<file path="src/rtl/id_pc_redirect_pkg.sv">
// id_pc_redirect_pkg: compare codes, branch op encodings and FSM states shared by the PC redirect block
package id_pc_redirect_pkg;
  localparam logic [1:0] EQ = 2'b00, LT = 2'b01, GT = 2'b10;
  typedef enum logic [2:0] {BR_NONE, BEQ, BNE, BLT, BGE, JAL, JALR} br_op_e;
  typedef enum logic [1:0] {BOOT, RUN, REDIR} state_e;
  function automatic logic is_cond(input logic [2:0] op);
    return op == BEQ || op == BNE || op == BLT || op == BGE;
  endfunction
endpackage

</file>
<file path="src/rtl/id_pc_redirect_if.sv">
// id_pc_redirect_if: ID-stage decision inputs and fetch-side outputs; BR_STATS_EN adds branch counters
interface id_pc_redirect_if;
  logic        stall;
  logic        id_valid;
  logic [2:0]  id_br_op;
  logic [1:0]  branch;
  logic [31:0] id_pc;
  logic [31:0] id_imm;
  logic [31:0] id_rs1;
  logic [31:0] pc;
  logic        pc_valid;
  logic        flush_if_id;
  logic        redirect;
`ifdef BR_STATS_EN
  logic [31:0] br_taken_cnt;
  logic [31:0] br_ntaken_cnt;
  modport master (output stall, id_valid, id_br_op, branch, id_pc, id_imm, id_rs1,
                  input pc, pc_valid, flush_if_id, redirect, br_taken_cnt, br_ntaken_cnt);
  modport slave  (input stall, id_valid, id_br_op, branch, id_pc, id_imm, id_rs1,
                  output pc, pc_valid, flush_if_id, redirect, br_taken_cnt, br_ntaken_cnt);
`else
  modport master (output stall, id_valid, id_br_op, branch, id_pc, id_imm, id_rs1,
                  input pc, pc_valid, flush_if_id, redirect);
  modport slave  (input stall, id_valid, id_br_op, branch, id_pc, id_imm, id_rs1,
                  output pc, pc_valid, flush_if_id, redirect);
`endif
endinterface

</file>
<file path="src/rtl/id_pc_redirect_br_taken.sv">
// id_br_taken: combinational taken decode and word-aligned redirect target
module id_br_taken import id_pc_redirect_pkg::*; (
  input  logic [2:0]  op_i,
  input  logic [1:0]  code_i,
  input  logic [31:0] pc_i,
  input  logic [31:0] imm_i,
  input  logic [31:0] rs1_i,
  output logic        taken_o,
  output logic [31:0] target_o
);
  logic [31:0] sum;
  always_comb begin
    taken_o = op_i == BEQ ? code_i == EQ :
              op_i == BNE ? code_i != EQ :
              op_i == BLT ? code_i == LT :
              op_i == BGE ? code_i != LT :
              op_i == JAL || op_i == JALR;
    sum = (op_i == JALR ? rs1_i : pc_i) + imm_i;
    // clearing both low bits also covers the JALR bit-0 clear
    target_o = sum & ~32'h3;
  end
endmodule

</file>
<file path="src/rtl/id_pc_redirect.sv">
// id_pc_redirect: owns the fetch PC, decides taken branches in ID and flushes IF/ID; BR_STATS_EN adds counters
module id_pc_redirect import id_pc_redirect_pkg::*; #(
  parameter logic [31:0] RESET_PC = 32'h0000_0000,
  parameter logic [31:0] PC_STEP  = 32'd4
) (
  input logic            clk,
  input logic            rst,
  id_pc_redirect_if.slave bus
);
  state_e      state_q, state_d;
  logic [31:0] pc_q, pc_d, target;
  logic        pc_valid_q, redirect_q, redirect_d, taken, qual, live;
  id_br_taken u_taken (
    .op_i     (bus.id_br_op),
    .code_i   (bus.branch),
    .pc_i     (bus.id_pc),
    .imm_i    (bus.id_imm),
    .rs1_i    (bus.id_rs1),
    .taken_o  (taken),
    .target_o (target)
  );
  always_comb begin
    live       = bus.id_valid & (state_q == RUN) & ~bus.stall;
    qual       = taken & live;
    state_d    = state_q == RUN ? (qual ? REDIR : RUN) : RUN;
    pc_d       = state_q == BOOT ? RESET_PC : bus.stall ? pc_q : qual ? target : pc_q + PC_STEP;
    redirect_d = qual;
  end
  always_ff @(posedge clk) begin
    if (rst) begin
      state_q    <= BOOT;
      pc_q       <= RESET_PC;
      pc_valid_q <= 1'b0;
      redirect_q <= 1'b0;
    end else begin
      state_q    <= state_d;
      pc_q       <= pc_d;
      pc_valid_q <= 1'b1;
      redirect_q <= redirect_d;
    end
  end
  assign bus.pc          = pc_q;
  assign bus.pc_valid    = pc_valid_q;
  assign bus.redirect    = redirect_q;
  assign bus.flush_if_id = qual;
`ifdef BR_STATS_EN
  logic [31:0] tcnt_q, tcnt_d, ncnt_q, ncnt_d;
  logic        cond;
  always_comb begin
    cond   = live & is_cond(bus.id_br_op);
    tcnt_d = cond && taken && tcnt_q != '1 ? tcnt_q + 32'd1 : tcnt_q;
    ncnt_d = cond && !taken && ncnt_q != '1 ? ncnt_q + 32'd1 : ncnt_q;
  end
  always_ff @(posedge clk) begin
    tcnt_q <= rst ? '0 : tcnt_d;
    ncnt_q <= rst ? '0 : ncnt_d;
  end
  assign bus.br_taken_cnt  = tcnt_q;
  assign bus.br_ntaken_cnt = ncnt_q;
`endif
endmodule

</file>
<file path="src/flat_wrapper.sv">
// flat-port wrapper written by rule: the top's interface ports become plain ports
module id_pc_redirect_flat import id_pc_redirect_pkg::*;
#(
  parameter logic [31:0] RESET_PC = 32'h0000_0000,
  parameter logic [31:0] PC_STEP  = 32'd4
)
  (clk, rst, bus_stall, bus_id_valid, bus_id_br_op, bus_branch, bus_id_pc, bus_id_imm, bus_id_rs1, bus_pc, bus_pc_valid, bus_flush_if_id, bus_redirect);
  id_pc_redirect_if bus_i ();
  input logic clk;
  input logic rst;
  input wire logic [$bits(bus_i.stall)-1:0] bus_stall;
  input wire logic [$bits(bus_i.id_valid)-1:0] bus_id_valid;
  input wire logic [$bits(bus_i.id_br_op)-1:0] bus_id_br_op;
  input wire logic [$bits(bus_i.branch)-1:0] bus_branch;
  input wire logic [$bits(bus_i.id_pc)-1:0] bus_id_pc;
  input wire logic [$bits(bus_i.id_imm)-1:0] bus_id_imm;
  input wire logic [$bits(bus_i.id_rs1)-1:0] bus_id_rs1;
  output wire logic [$bits(bus_i.pc)-1:0] bus_pc;
  output wire logic [$bits(bus_i.pc_valid)-1:0] bus_pc_valid;
  output wire logic [$bits(bus_i.flush_if_id)-1:0] bus_flush_if_id;
  output wire logic [$bits(bus_i.redirect)-1:0] bus_redirect;
  assign bus_i.stall = bus_stall;
  assign bus_i.id_valid = bus_id_valid;
  assign bus_i.id_br_op = bus_id_br_op;
  assign bus_i.branch = bus_branch;
  assign bus_i.id_pc = bus_id_pc;
  assign bus_i.id_imm = bus_id_imm;
  assign bus_i.id_rs1 = bus_id_rs1;
  assign bus_pc = bus_i.pc;
  assign bus_pc_valid = bus_i.pc_valid;
  assign bus_flush_if_id = bus_i.flush_if_id;
  assign bus_redirect = bus_i.redirect;
  id_pc_redirect #(.RESET_PC(RESET_PC), .PC_STEP(PC_STEP)) u_core (.clk(clk), .rst(rst), .bus(bus_i));
endmodule
</file>
<file path="config.mk">
export PLATFORM = asap7
export DESIGN_NAME = id_pc_redirect_flat
export DESIGN_NICKNAME = d
export VERILOG_FILES = /design/src/rtl/id_pc_redirect_pkg.sv /design/src/rtl/id_pc_redirect_if.sv /design/src/rtl/id_pc_redirect_br_taken.sv /design/src/rtl/id_pc_redirect.sv /design/src/flat_wrapper.sv
export SDC_FILE = /design/constraint.sdc
export NUM_CORES = 1
export LEC_CHECK = 0
export CAP_MARGIN = 20
export CORE_MARGIN = 0.5
export CORE_UTILIZATION = 65
export CORNER = WC
export DETAILED_ROUTE_END_ITERATION = 6
export DONT_BUFFER_PORTS = 1
export PLACE_DENSITY = 0.85
export SLEW_MARGIN = 20
export SYNTH_ARGS = -nofsm -noshare
export SYNTH_HDL_FRONTEND = slang
export SYNTH_SLANG_ARGS = --single-unit
</file>
<file path="constraint.sdc">
# times in ps, capacitances in fF
create_clock -name clk -period 1030 [get_ports clk]
set_input_delay 206 -clock clk [delete_from_list [all_inputs] [get_ports clk]]
set_output_delay 206 -clock clk [all_outputs]
set_load 3 [all_outputs]
</file>
<file path="asap7_excerpts/config.mk">
# From asap7/config.mk (excerpt)
# The design's config.mk overrides what is set with ?=.
export DONT_USE_CELLS          = *x1p*_ASAP7* *xp*_ASAP7*
export DONT_USE_CELLS          += SDF* ICG*
export MIN_ROUTING_LAYER       ?= M2
export MIN_CLK_ROUTING_LAYER   ?= M4
export MAX_ROUTING_LAYER       ?= M7
</file>
<file path="asap7_excerpts/tech.lef">
# From asap7/lef/asap7_tech_1x_201209.lef (excerpt)
LAYER M1
  TYPE ROUTING ;
  DIRECTION VERTICAL ;
  PITCH 0.036 ;
  WIDTH 0.018 ;
END M1
LAYER M2
  TYPE ROUTING ;
  DIRECTION HORIZONTAL ;
  WIDTH 0.018 ;
  PITCH 0.045 0.036 ;
END M2
LAYER M3
  TYPE ROUTING ;
  DIRECTION VERTICAL ;
  PITCH 0.036 ;
  WIDTH 0.018 ;
END M3
LAYER M4
  TYPE ROUTING ;
  DIRECTION HORIZONTAL ;
  PITCH 0.048 ;
  WIDTH 0.024 ;
END M4
LAYER M5
  TYPE ROUTING ;
  DIRECTION VERTICAL ;
  PITCH 0.048 ;
  WIDTH 0.024 ;
END M5
LAYER M6
  TYPE ROUTING ;
  DIRECTION HORIZONTAL ;
  PITCH 0.064 ;
  WIDTH 0.032 ;
END M6
LAYER M7
  TYPE ROUTING ;
  DIRECTION VERTICAL ;
  PITCH 0.064 ;
  WIDTH 0.032 ;
  TYPE ROUTING ;
  DIRECTION VERTICAL ;
END M7
# From asap7/lef/asap7sc7p5t_28_R_1x_220121a.lef (excerpt)
SITE asap7sc7p5t
  CLASS CORE ;
  SIZE 0.054 BY 0.270 ;
END asap7sc7p5t
</file>
<file path="asap7_excerpts/setRC.tcl">
# From asap7/setRC.tcl (excerpt)
# Resistance in kohm and capacitance in fF, per um of wire. Final timing uses extracted values instead.
set_layer_rc -layer M2 -resistance 4.62311E-02 -capacitance 1.84542E-01
set_layer_rc -layer M3 -resistance 3.63251E-02 -capacitance 1.53955E-01
set_layer_rc -layer M4 -resistance 2.03083E-02 -capacitance 1.89434E-01
set_layer_rc -layer M5 -resistance 1.93005E-02 -capacitance 1.71593E-01
set_layer_rc -layer M6 -resistance 1.18619E-02 -capacitance 1.76146E-01
set_layer_rc -layer M7 -resistance 1.25311E-02 -capacitance 1.47030E-01
set_wire_rc -signal -resistance 3.23151E-02 -capacitance 1.73323E-01
set_wire_rc -clock -resistance 5.13971E-02 -capacitance 1.44549E-01
</file>
<file path="asap7_excerpts/cells.lib">
/* Parts of the Liberty data used for synthesis and timing (excerpt, values as in the source).
   Cells: for some kinds of gate, the type with the most total area after synthesis of run 1. Some
   cells of the worst setup path after layout of run 1 are included. Some of that path's arcs have
   their delay table, with only the index points near the path's slews and loads. Where several
   tables fit an arc's edges, the slowest sets its delay; tables that set no delay on this path are
   left out. Units and nominal conditions, the same in each file, are given once. Everything else is
   left out. */
/* asap7/lib/NLDM/asap7sc7p5t_AO_RVT_SS_nldm_211120.lib.gz */
library (asap7sc7p5t_AO_RVT_SS_nldm_211120) {
  delay_model : table_lookup;
  capacitive_load_unit (1,ff);
  leakage_power_unit : "1pW";
  time_unit : "1ps";
  voltage_unit : "1V";
  nom_temperature : 100;
  nom_voltage : 0.63;
  operating_conditions (PVT_0P63V_100C) {
    process : 1;
    temperature : 100;
    voltage : 0.63;
  }
  lu_table_template (delay_template_7x7_x1) {
    variable_1 : input_net_transition;
    variable_2 : total_output_net_capacitance;
  }
  cell (AO21x1_ASAP7_75t_R) {
    area : 0.08748;
    leakage_power () {
      value : 1595.57;
    }
    pin (Y) {
      direction : output;
      function : "(A1 * A2) + (B)";
    }
    pin (A1) {
      direction : input;
      capacitance : 0.514506;
    }
    pin (A2) {
      direction : input;
      capacitance : 0.528252;
    }
    pin (B) {
      direction : input;
      capacitance : 0.529141;
    }
  }
  cell (AOI221x1_ASAP7_75t_R) {
    area : 0.20412;
    pin (Y) {
      direction : output;
      function : "(!A1 * !B1 * !C) + (!A1 * !B2 * !C) + (!A2 * !B1 * !C) + (!A2 * !B2 * !C)";
      timing () {
        related_pin : "B1";
        timing_sense : negative_unate;
        timing_type : combinational;
        when : "(A1 * !A2 * B2 * !C)";
        cell_rise (delay_template_7x7_x1) {
          index_1 ("20, 40");
          index_2 ("0.72, 1.44");
          values ( \
            "23.0337, 30.0421", \
            "26.9578, 34.6267" \
          );
        }
      }
    }
    pin (A1) {
      direction : input;
      capacitance : 0.820883;
    }
    pin (A2) {
      direction : input;
      capacitance : 0.775728;
    }
    pin (B1) {
      direction : input;
      capacitance : 0.822134;
    }
    pin (B2) {
      direction : input;
      capacitance : 0.782233;
    }
    pin (C) {
      direction : input;
      capacitance : 0.816621;
    }
  }
}
/* asap7/lib/NLDM/asap7sc7p5t_OA_RVT_SS_nldm_211120.lib.gz */
library (asap7sc7p5t_OA_RVT_SS_nldm_211120) {
  lu_table_template (delay_template_7x7_x1) {
    variable_1 : input_net_transition;
    variable_2 : total_output_net_capacitance;
  }
  cell (OA211x2_ASAP7_75t_R) {
    area : 0.11664;
    pin (Y) {
      direction : output;
      function : "(A1 * B * C) + (A2 * B * C)";
      timing () {
        related_pin : "A2";
        timing_sense : positive_unate;
        timing_type : combinational;
        cell_fall (delay_template_7x7_x1) {
          index_1 ("20, 40, 80");
          index_2 ("1.44, 2.88");
          values ( \
            "52.4528, 58.554", \
            "58.2497, 64.3504", \
            "70.5449, 76.6304" \
          );
        }
      }
    }
    pin (A1) {
      direction : input;
      capacitance : 0.452518;
    }
    pin (A2) {
      direction : input;
      capacitance : 0.481403;
    }
    pin (B) {
      direction : input;
      capacitance : 0.364942;
    }
    pin (C) {
      direction : input;
      capacitance : 0.375156;
    }
  }
}
/* asap7/lib/NLDM/asap7sc7p5t_SEQ_RVT_SS_nldm_220123.lib */
library (asap7sc7p5t_SEQ_RVT_SS_nldm_220123) {
  lu_table_template (delay_template_7x7) {
    variable_1 : input_net_transition;
    variable_2 : total_output_net_capacitance;
  }
  cell (DFFHQNx1_ASAP7_75t_R) {
    area : 0.2916;
    leakage_power () {
      value : 3148.24;
    }
    pin (QN) {
      direction : output;
      function : "IQN";
      timing () {
        related_pin : "CLK";
        timing_sense : non_unate;
        timing_type : rising_edge;
        cell_fall (delay_template_7x7) {
          index_1 ("10, 20, 40");
          index_2 ("2.88, 5.76");
          values ( \
            "92.1511, 111.196", \
            "95.7604, 114.813", \
            "102.591, 121.647" \
          );
        }
      }
    }
    pin (CLK) {
      direction : input;
      capacitance : 0.446638;
    }
    pin (D) {
      direction : input;
      capacitance : 0.524726;
    }
    ff (IQN,IQNN) {
      clocked_on : "CLK";
      next_state : "!D";
    }
  }
}
/* asap7/lib/NLDM/asap7sc7p5t_SIMPLE_RVT_SS_nldm_211120.lib.gz */
library (asap7sc7p5t_SIMPLE_RVT_SS_nldm_211120) {
  lu_table_template (delay_template_7x7_x1) {
    variable_1 : input_net_transition;
    variable_2 : total_output_net_capacitance;
  }
  cell (AND2x2_ASAP7_75t_R) {
    area : 0.08748;
    leakage_power () {
      value : 2258.46;
    }
    pin (Y) {
      direction : output;
      function : "(A * B)";
    }
    pin (A) {
      direction : input;
      capacitance : 0.447496;
    }
    pin (B) {
      direction : input;
      capacitance : 0.490388;
    }
  }
  cell (OR4x2_ASAP7_75t_R) {
    area : 0.11664;
    pin (Y) {
      direction : output;
      function : "(A) + (B) + (C) + (D)";
      timing () {
        related_pin : "D";
        timing_sense : positive_unate;
        timing_type : combinational;
        cell_fall (delay_template_7x7_x1) {
          index_1 ("40, 80");
          index_2 ("1.44, 2.88, 5.76, 11.52");
          values ( \
            "76.6052, 83.9316, 95.3649, 113.635", \
            "82.3761, 89.707, 101.082, 119.359" \
          );
        }
      }
    }
    pin (A) {
      direction : input;
      capacitance : 0.552405;
    }
    pin (B) {
      direction : input;
      capacitance : 0.507768;
    }
    pin (C) {
      direction : input;
      capacitance : 0.505396;
    }
    pin (D) {
      direction : input;
      capacitance : 0.523285;
    }
  }
  cell (XNOR2x1_ASAP7_75t_R) {
    area : 0.17496;
    pin (Y) {
      direction : output;
      function : "(A * B) + (!A * !B)";
      timing () {
        related_pin : "B";
        timing_sense : positive_unate;
        timing_type : combinational;
        when : "A";
        cell_fall (delay_template_7x7_x1) {
          index_1 ("20, 40");
          index_2 ("0.72, 1.44");
          values ( \
            "31.0089, 34.7693", \
            "37.6758, 41.4012" \
          );
        }
      }
    }
    pin (A) {
      direction : input;
      capacitance : 1.3931;
    }
    pin (B) {
      direction : input;
      capacitance : 1.40192;
    }
  }
  cell (XOR2x2_ASAP7_75t_R) {
    area : 0.16038;
    leakage_power () {
      value : 3291.53;
    }
    pin (Y) {
      direction : output;
      function : "(A * !B) + (!A * B)";
    }
    pin (A) {
      direction : input;
      capacitance : 0.847255;
    }
    pin (B) {
      direction : input;
      capacitance : 0.901156;
    }
  }
}
</file>
======== Cells and area after synthesis of run 1, for the excerpt's cell types ========
cells by type
  library cell      number  total area (um2)
  DFFHQNx1          34      9.914
  AO21x1            72      6.299
  XOR2x2            37      5.934
  AND2x2            59      5.161
  OA211x2           22      2.566
  OR4x2             5       0.583
  XNOR2x1           2       0.350
  AOI221x1          1       0.204
  other types (33)  452     47.472
  all cells         684     78.484

======== Slew, load and delay along the final worst setup path of run 1 ========
Extracted parasitics: loads include the wires, and delays are computed at the effective capacitance, not at the whole load.
launch
  path kind ............................... reg-to-reg
  clock arrival at the launching flip-flop .. 77.5 ps
arcs
  library cell  timing arc  edges         input wire delay (ps)  input transition (ps)  fanout  load capacitance (fF)  cell delay (ps)
  DFFHQNx1      CLK -> QN   rise -> fall  0.0                    30.4                   5       3.57                   103.8
  OR4x2         A -> Y      fall -> fall  0.2                    62.7                   5       3.79                   87.8
  OR4x2         D -> Y      fall -> fall  0.3                    41.4                   7       5.31                   93.5
  OR3x1         B -> Y      fall -> fall  0.6                    50.1                   3       1.97                   60.7
  OR2x2         B -> Y      fall -> fall  0.2                    32.4                   3       2.47                   46.3
  OR3x1         C -> Y      fall -> fall  0.1                    23.1                   5       3.71                   65.7
  OR4x2         D -> Y      fall -> fall  0.4                    50.4                   5       3.62                   88.2
  OR4x2         D -> Y      fall -> fall  0.2                    40.5                   6       4.12                   88.8
  OR3x1         C -> Y      fall -> fall  0.3                    43.7                   2       2.61                   63.3
  XNOR2x1       B -> Y      fall -> fall  0.1                    39.4                   1       0.63                   37.0
  OA211x2       A2 -> Y     fall -> fall  0.0                    21.9                   1       0.92                   50.8
  AOI221x1      B1 -> Y     fall -> rise  0.1                    24.3                   1       0.63                   23.0
at the end point
  arrival time ............................ 888.8 ps
  required time ........................... 1084.7 ps
  slack ................................... 195.9 ps

==> metrics.md, run 1 <==
| Metric | Value |
|---|---|
| Initial core utilization | roughly two thirds |
| Share of cells above drive strength 1 | a little over two fifths |
| Die width | about 12 um |
| Ys flop type | DFFHQNx1 |
| Post-Syn Area | approximately 78 um2 |
| RePlAce Congestion | approximately 0.61 |
| Final antenna-violating net count | 0 |
| GRT Residual Overflow | 0 |
| Clock share of power | approximately a fifth |
| RSZ-0062 raised after global routing | false |
| Period utilization | a little over 80% |
| Buffer and inverter count on the worst path | 0 |
| DR vias/cell | between 8 and 9 |
| CP top delay family | simple AND/OR/NAND/NOR gates |
| Post-DP HPWL | between 1000 and 1500 um |
| Flop pwr share | roughly 28% |
| List of most frequent post-synthesis cells | AO21x1, AND2x2, BUFx2 |
| Final net count | between 700 and 800 |
| Leakage Power | around 900 nW |
| WL/cell | between 2 and 2.5 um |
| Core area | roughly 120 um2 |
| R2r worst-path depth | 11 |
| Final WL | 1700 um |
| Routed length on M4 | 246 um |
| Hold path depth | 1 |
| Slew HR | between 20% and 30% |
| Setup_tns | 0 ps |
| CP Data Arrival Time | roughly 890 ps |
| Largest net degree at the start of global routing | 46 |
| Final instance area | about 78 um2 |
| N_diodes | 0 |
| YS warnings | 1 |
| Clock Latency Late Sink | approximately 80 ps |
| Root Buffer | BUFx4 |
| Critical path class | reg -> reg |
| CTS Buf Count | 5 |
| CP Launch Type | register |
| Internal | around 0.077 mW |
| R2R Path End | u_core.bus.pc[30]$_SDFFE_PP0N_ |
| Sequential cell area fraction in the yosys report | 12.6% |
| Rows | 40 |
| Min-Delay Path Class | reg -> reg |
| M4 usage | 6.20% |
| Pwr dens | 1490 nW/um2 |
| Max Freq | ~1200 MHz |
| Layout area overhead | -1.06% |
| First-pass GRT wire length | ~2700 um |
| Clock Sinks | 34 |
| Ranking of synthesized cells by area | DFFHQNx1, AO21x1, XOR2x2, AND2x2, MAJx2 |
| Worst path cell trace | OR4x2, OR4x2, OR3x1, OR2x2, OR3x1, OR4x2, OR4x2, OR3x1, XNOR2x1, OA211x2, AOI221x1 |
| Worst Hold Launch | u_core.bus.pc[16]$_SDFFE_PP0N_ |
| Resize count post-CTS | 0 |
| Starting DRT DRC Count | between 200 and 250 |
| Slew @ Worst Pin | 229 ps |
| M2 WL | 571 um |
| Post-synthesis register bit count | 34 |
| Crit-path max FO | 7 |
| DRC | 0 |
| Syn avg cell area | around 0.11 um2 |
| Area share of the largest cell type after synthesis | around an eighth |
| I/O Pins | between 100 and 150 |
| Comb power frac | a little over 50% |
| Post CTS Setup Buffer Count | 0 |
| Mapped Cells | 684 |
| Required time worst endpoint | between 1000 and 1500 ps |
| Switching share of power | about 33% |
| CTS Hold Bufs | 0 |
| Min Tclk post-route | roughly 830 ps |
| M3 Use GR | 27.5% |
| Gr busiest metal | M2 |
| Most frequent CP cell | OR4x2 |
| M3 WL | 808 um |
| Clock transition at path regs | 30 ps |
| R2r setup slk | 196 ps |
| Final hold slack | slightly above 100 ps |
| Max Slew Vio Count | 0 |
| Fill count | between 600 and 700 |
| Synth area leader | DFFHQNx1 |
| Unique masters post-synth | between 40 and 50 |
| Die Ht | approximately 12 um |
| Port bufs | 0 |
| Reg2Reg Launch Point | u_core.bus.pc[2]$_SDFFE_PP0N_ |
| Net Switching | ~0.038 mW |
| Count leader, synth | AO21x1 |
| DR pass1 iterations | 4 |
| Max Cap Viol | 0 |
| Total GRT Usage | a little over an eighth |
| Post-synth ARST share | 0% |
| Global routing M2 resource utilization | roughly 30% |
| H-tree depth | 2 |
| Placed cell areas | approximately 77 um2 |
| Die area | ~140 um2 |
| Maximum VDD drop | 1.32 mV |
| Hold Vio Cnt, Final | 0 |
| TritonCTS clock tree | done |
| Hold path endpoint | u_core.bus.pc[16]$_SDFFE_PP0N_ |
| Vias | 6227 |
| Clock Path Buffers | 2 |
| CP max stage cell | DFFHQNx1 |
| Endpoint kind of the worst setup timing path | register |
| CP peak stage delay | 104 ps |
| Final setup fails | 0 |
| Vias in the first global route | 5748 |
| Status | completed |
| Clock skew | a little over 7 ps |
## routing by layer
layer / up-vias / share of wire, %
M3: 493 / 48
M5: 0 / 4.1
M4: 83 / 15
M2: 3266 / 34
M1: 2385 / -
M6: 0 / 0
M7: - / 0
## worst max-delay path by stage
| stage | startpoint | to | slack (ps) | depth (start not counted) |
|---|---|---|---|---|
| final | u_core.bus.pc[2]$_SDFFE_PP0N_ | u_core.bus.pc[30]$_SDFFE_PP0N_ | 196 | 11 |
| after global routing | u_core.bus.pc[2]$_SDFFE_PP0N_ | u_core.bus.pc[30]$_SDFFE_PP0N_ | 175 | 11 |
| after CTS | u_core.bus.pc[2]$_SDFFE_PP0N_ | u_core.bus.pc[30]$_SDFFE_PP0N_ | 201 | 11 |
| after detailed placement | bus_id_br_op[0] | u_core.bus.pc[30]$_SDFFE_PP0N_ | 174 | 11 |
| after global placement | bus_id_br_op[0] | u_core.bus.pc[30]$_SDFFE_PP0N_ | 182 | 11 |
| after floorplan | bus_id_br_op[2] | u_core.bus.pc[23]$_SDFFE_PP0N_ | 161 | 14 |
## power by group through the flow
stage	Clock [mW]	Sequential [mW]	Combinational, mW
floorplan	0	0.0339	0.0574
global placement	0	0.0340	0.0579
detailed placement	0	0.0340	0.0588
CTS	0.0234	0.0328	0.0588
global route	0.0243	0.0329	0.0613
finish	0.0233	0.0328	0.0593
## per-stage QoR
stage	utilization, %	std cells	setup WS, ps	total power, mW
after floorplan	-	685	161	0.0913
final	65.9	720	196	0.115
after global placement	65.1	713	182	0.0919
after global routing	65.9	720	175	0.119
after CTS	65.9	720	201	0.115
after detailed placement	65.1	713	174	0.0928
## logic make-up (layout without fill, tap and decap cells)
group / Yosys count / in the layout / synth area share (%)
compound gates: 199 / 199 / 31.2
xor+xnor: 56 / 56 / 11.5
other cells: 1 / 2 / 0.0557
simple gates: 253 / 253 / 30.0
fa+ha+maj: 37 / 37 / 6.19
buf+inv: 104 / 59 / 8.36
flops: 34 / 34 / 12.6
## cell type report
type | instances | area [um2] | area share, %
Sequential cell | 34 | 9.91 | 12.8
Tap cell | 80 | 2.33 | 3.00
Inverter | 48 | 2.14 | 2.76
Tie cell | 2 | 0.0875 | 0.113
Clock buffer | 7 | 0.919 | 1.18
Multi-Input combinational cell | 545 | 62.0 | 79.8
Timing Repair Buffer | 4 | 0.292 | 0.376
## flip-flops by register name, indices dropped and copies added (netlist names)
register and count:
u_core.bus.pc 30, u_core.bus.pc_valid 1, u_core.bus.redirect 1, u_core.state_q 2
## layout by cell type, fill, tap and decap left out, drive strengths merged, types with 4 or more instances in the layout
| cell type | netlist | layout |
|---|---|---|
| XOR2 | 37 | 37 |
| DFFHQN | 34 | 34 |
| AOI211 | 6 | 6 |
| AND4 | 34 | 34 |
| AND3 | 31 | 31 |
| NOR2 | 16 | 16 |
| OR3 | 22 | 22 |
| OR2 | 24 | 24 |
| NAND2 | 33 | 33 |
| BUF | 56 | 11 |
| INV | 48 | 48 |
| OA211 | 22 | 22 |
| MAJ | 37 | 37 |
| OA21 | 30 | 30 |
| OR4 | 16 | 16 |
| AO21 | 72 | 72 |
| XNOR2 | 19 | 19 |
| OAI21 | 8 | 8 |
| AO31 | 8 | 8 |
| AND5 | 9 | 9 |
| AO22 | 4 | 4 |
| AOI21 | 11 | 11 |
| OR5 | 7 | 7 |
| AND2 | 59 | 59 |
| OA31 | 17 | 17 |
| AO221 | 11 | 11 |
Power figures use the tool's default switching activity.
==> run 2, diff against run 1 <==
- ABC_AREA: unset -> 1
- CORE_UTILIZATION: 65 -> 59
- PLACE_DENSITY: 0.85 -> 0.81
- clock period: 1030 -> 680 ps (I/O delays scaled with it)
==> metrics.md, run 2 <==
| Metric | Value |
|---|---|
| Slew @ Worst Pin | between 150 and 200 ps |
| Vias | about 7700 |
| Layout area overhead | 0.246% |
| TritonCTS clock tree | done |
| Syn avg cell area | ~0.1 um2 |
| Root Buffer | BUFx4 |
| Final antenna-violating net count | 0 |
| Post-Syn Area | 101 um2 |
| Initial core utilization | between 50% and 60% |
| CP top delay family | simple AND/OR/NAND/NOR gates |
| Unique masters post-synth | 34 |
| Ys flop type | DFFHQNx1 |
| RSZ-0062 raised after global routing | false |
| Max Slew Vio Count | 0 |
| Rows | 48 |
| Placed cell areas | ~100 um2 |
| WL/cell | approximately 1.8 um |
| Final Core Density | between 50 and 60% |
| Total GRT Usage | between 10% and 20% |
| Max Freq | approximately 1700 MHz |
| Clock transition at path regs | 33 ps |
| Pwr dens | 1870 nW/um2 |
| List of most frequent post-synthesis cells | INVx1, AOI21x1, OAI21x1 |
| RePlAce Congestion | about 0.63 |
| Min-Delay Path Class | in -> reg |
| CTS Hold Bufs | 0 |
| Final net count | about 1100 |
| CP Launch Type | register |
| Synth area leader | AOI21x1 |
| First-pass GRT wire length | between 3000 and 4000 um |
| Sequential cell area fraction in the yosys report | 9.84% |
| DP Worst Slack | between 30 and 40 ps |
| CP peak stage delay | roughly 110 ps |
| Leakage Power | 1020 nW |
| Vias in the first global route | just over 7000 |
| H-tree depth | 2 |
| Final setup fails | 0 |
| Die area | 198 um2 |
| Area share of the largest cell type after synthesis | between 10% and 20% |
| Mapped Cells | roughly 1000 |
| M2 WL | ~750 um |
| Post-synthesis register bit count | 34 |
| DR pass1 iterations | 3 |
| Clock Latency Late Sink | 80 ps |
| Critical path class | reg -> reg |
| Starting DRT DRC Count | between 100 and 150 |
| Post CTS Setup Buffer Count | 0 |
| Setup_tns | 0 ps |
| Total power | around 0.19 mW |
| CP max stage cell | DFFHQNx1 |
| CP Data Arrival Time | 641 ps |
| Final setup margin | about 100 ps |
| DRC | 0 |
| Final instance area | roughly 100 um2 |
| Routed length on M4 | approximately 260 um |
| Count leader, synth | INVx1 |
| Final WL | ~2000 um |
| Port bufs | 0 |
| Ranking of synthesized cells by area | AOI21x1, OAI21x1, NOR2x1, DFFHQNx1, INVx1 |
| Maximum VDD drop | between 0.8 and 0.9 mV |
| Die width | 14.1 um |
| I/O Pins | between 100 and 150 |
| Max reg flops | 30 |
| Min Tclk post-route | about 580 ps |
| Largest net degree at the start of global routing | 71 |
| Core area | 169 um2 |
| YS warnings | 1 |
| Slew HR | a little under half |
| Clock skew | ~4.4 ps |
| Worst path cell trace | NOR2x1, AND3x1, NAND3x1, NOR2x1, NAND2x1, OR4x1, XOR2x2, AOI21x1, AOI21x1 |
| Required time worst endpoint | around 740 ps |
| Period utilization | 85.6% |
| Share of cells above drive strength 1 | ~14% |
| Die Ht | 14.1 um |
| Clock Path Buffers | 2 |
| Resize count post-CTS | 0 |
| Crit-path max FO | 9 |
| Buffer and inverter count on the worst path | 0 |
| Max Cap Viol | 0 |
| CTS Buf Count | 5 |
| N_diodes | 0 |
| Most common cell after layout, fill and taps aside | INVx1 |
| Hold Vio Cnt, Final | 0 |
| M3 WL | between 900 and 1000 um |
| Clock Sinks | 34 |
| Post-synth ARST share | 0% |
| GRT Residual Overflow | 0 |
| Status | completed |
| Most frequent cells in the layout | INVx1, AOI21x1, OAI21x1 |
| Post-DP HPWL | around 1800 um |
| DR vias/cell | 7.10 |
| Endpoint kind of the worst setup timing path | register |
==> run 2: cell count changes after synthesis, sizes merged, moves of 26 or more <==
cell,change
INV,+170
AND2,-26
AOI21,+150
NOR2,+111
OAI21,+114
NAND2,+82
MAJ,-35
==> run 2: final timing paths <==
kind / endpoint / from / slack, ps / cells after the start
hold reg to reg: u_core.bus.pc[8]$_SDFFE_PP0N_ / u_core.bus.pc[8]$_SDFFE_PP0N_ / 98 / 2
hold / removal: u_core.state_q[0]$_SDFF_PP0_ / rst / 44 / 1
setup / recovery: u_core.bus.pc[29]$_SDFFE_PP0N_ / u_core.bus.pc[2]$_SDFFE_PP0N_ / 98 / 9
setup reg to reg: u_core.bus.pc[29]$_SDFFE_PP0N_ / u_core.bus.pc[2]$_SDFFE_PP0N_ / 98 / 9
==> run 2: layer usage <==
layer	track usage [%]	share of wire (%)	vias up
M4	4.22	13	80
M3	24.5	46	476
M7	0	0	-
M6	0	0	0
M2	30.4	38	3993
M5	2.68	3.8	0
M1	-	-	3164
==> run 2: where the power goes <==
part           internal (mW)  switching, mW
Sequential            0.0485        0.00144
Clock                 0.0130         0.0159
Combinational         0.0385         0.0707
Total                  0.100         0.0881
==> run 2: layout make-up <==
class | count | area [um2]
Tap cell | 96 | 2.80
Timing Repair Buffer | 11 | 1.06
Multi-Input combinational cell | 718 | 76.8
Clock buffer | 6 | 0.627
Inverter | 218 | 9.68
Sequential cell | 34 | 9.91
Clock inverter | 1 | 0.0729
Fill cell | 973 | 67.7
Tie cell | 2 | 0.0875
==> run 2: through the flow <==
stage	hold slack, ps	cells
after floorplan	95.2	1011
after global placement	97.8	1079
after detailed placement	98.2	1079
after CTS	42.7	1086
after global routing	41.0	1086
final	43.6	1086
==> run 2: cells by family after synthesis <==
| logic type | count (synthesis) | synth area share (%) |
|---|---|---|
| AOI/OAI and AO/OA | 363 | 40.1 |
| buffers and inverters | 257 | 13.9 |
| other | 1 | 0.0434 |
| xor gates and xnor gates | 22 | 3.53 |
| adders and majority gates | 2 | 0.260 |
| and+or+nand+nor | 331 | 32.3 |
| DFF | 34 | 9.84 |
==> run 3, diff against run 2 <==
- CELL_PAD_IN_SITES_DETAIL_PLACEMENT: unset -> 1
- CELL_PAD_IN_SITES_GLOBAL_PLACEMENT: unset -> 1
- CORE_UTILIZATION: 59 -> 44
==> metrics.md, run 3 (synthesis results as in run 2) <==
| Metric | Value |
|---|---|
| Status | completed |
| Max Freq | 1680 MHz |
| Max layer used | M5 |
| CP Launch Type | register |
| Buffer and inverter count on the worst path | 0 |
| Final setup fails | 0 |
| Rows | 55 |
| CP top delay family | simple AND/OR/NAND/NOR gates |
| Most common cell after layout, fill and taps aside | INVx1 |
| First-pass GRT wire length | around 3700 um |
| Vias in the first global route | between 7000 and 8000 |
| Vias | 7746 |
| Total power | between 0.15 and 0.2 mW |
| Post CTS Setup Buffer Count | 0 |
| Maximum VDD drop | 1.06 mV |
| Die Ht | around 16 um |
| Die width | about 16 um |
| Min-Delay Path Class | in -> reg |
| Root Buffer | BUFx4 |
| Initial core utilization | 45.0% |
| H-tree depth | 2 |
| Post-DP HPWL | roughly 2000 um |
| Slew @ Worst Pin | ~210 ps |
| Clock Sinks | 34 |
| CP Data Arrival Time | about 660 ps |
| M3 WL | ~1000 um |
| Min Tclk post-route | between 500 and 600 ps |
| DR pass1 iterations | 2 |
| Die area | roughly 260 um2 |
| Endpoint kind of the worst setup timing path | register |
| Share of cells above drive strength 1 | between 10 and 15% |
| Final Core Density | 45.6% |
| Core area | 224 um2 |
| Slew HR | 34.0% |
| GRT Residual Overflow | 0 |
| Hold Vio Cnt, Final | 0 |
| Final net count | between 1000 and 1500 |
| Required time worst endpoint | 740 ps |
| N_diodes | 0 |
| Max Cap Viol | 0 |
| Leakage Power | a little over 1000 nW |
| DR vias/cell | ~7 |
| RePlAce Congestion | slightly below 0.6 |
| Setup_tns | 0 ps |
| Clock skew | between 5 and 6 ps |
| Critical path class | reg -> reg |
| Layout area overhead | 1.20% |
| Clock transition at path regs | about 35 ps |
| CP peak stage delay | 109 ps |
| Largest net degree at the start of global routing | roughly 70 |
| Max Slew Vio Count | 0 |
| Resize count post-CTS | 0 |
| I/O Pins | 140 |
| Fill count | about 1700 |
| WL/cell | between 2 and 2.5 um |
| Period utilization | a little under 90% |
| CP max stage cell | DFFHQNx1 |
| CTS Hold Bufs | 0 |
| Pwr dens | roughly 1900 nW/um2 |
| Clock Latency Late Sink | 82 ps |
| M2 WL | 923 um |
| Max reg flops | 30 |
| Most frequent cells in the layout | INVx1, AOI21x1, OAI21x1 |
| RSZ-0062 raised after global routing | false |
| Total GRT Usage | between 10% and 20% |
| DRC | 0 |
| TritonCTS clock tree | done |
| Crit-path max FO | 9 |
| Worst path cell trace | NOR2x1, AND3x1, NAND3x1, NOR2x1, NAND2x1, OR4x1, XOR2x2, AOI21x1, AOI21x1 |
| Starting DRT DRC Count | around 110 |
| Final antenna-violating net count | 0 |
| Port bufs | 0 |
| CTS Buf Count | 5 |
| Clock Path Buffers | 2 |
| Routed length on M4 | about 230 um |
| Final WL | roughly 2300 um |
## run 3: path summary, 6_finish.rpt
kind	startpoint	endpoint	slack [ps]	cells after the start
setup reg to reg	u_core.bus.pc[2]$_SDFFE_PP0N_	u_core.bus.pc[29]$_SDFFE_PP0N_	85	9
hold reg to reg	u_core.bus.pc[10]$_SDFFE_PP0N_	u_core.bus.pc[10]$_SDFFE_PP0N_	99	2
setup / recovery	u_core.bus.pc[2]$_SDFFE_PP0N_	u_core.bus.pc[29]$_SDFFE_PP0N_	85	9
hold / removal	rst	u_core.state_q[0]$_SDFF_PP0_	43	1
## run 3: layout make-up
cell class,count,area (um2),area share (%)
clock buffer,8,0.904,0.886
inverter,218,9.68,9.49
multi-input combinational,718,76.8,75.3
sequential,34,9.91,9.72
tap,110,3.21,3.15
tie,2,0.0875,0.0858
timing repair buffer,14,1.41,1.39
## run 3: metal layers
| metal | GRT usage (%) | vias up |
|---|---|---|
| M1 | - | 3170 |
| M2 | 26.0 | 4115 |
| M3 | 20.8 | 382 |
| M4 | 3.94 | 79 |
| M5 | 1.73 | 0 |
| M6 | 0 | 0 |
| M7 | 0 | - |
## run 3: worst reg2reg max path, delay by kind of cell, from the launching register on
family           cells  stage delay (ps)
AO/OA/AOI/OAI        2               37
XOR/XNOR             1               56
AND/OR/NAND/NOR      6              372
flip-flops           1              109
## run 3: report_power, final
| part | switching (mW) | internal (mW) | total (mW) |
|---|---|---|---|
| registers | 0.00145 | 0.0485 | 0.0500 |
| logic | 0.0717 | 0.0389 | 0.112 |
| clock network | 0.0163 | 0.0184 | 0.0347 |
## run 3: through the flow
stage	hold slack (ps)	instances	cell area, um2	setup slack, ps
finish	43.1	1104	102	84.6
global route	41.2	1104	102	61.4
CTS	42.7	1104	102	86.5
detailed placement	98.9	1096	101	42.4
global placement	97.4	1096	101	47.9
floorplan	95.2	1011	101	53.4
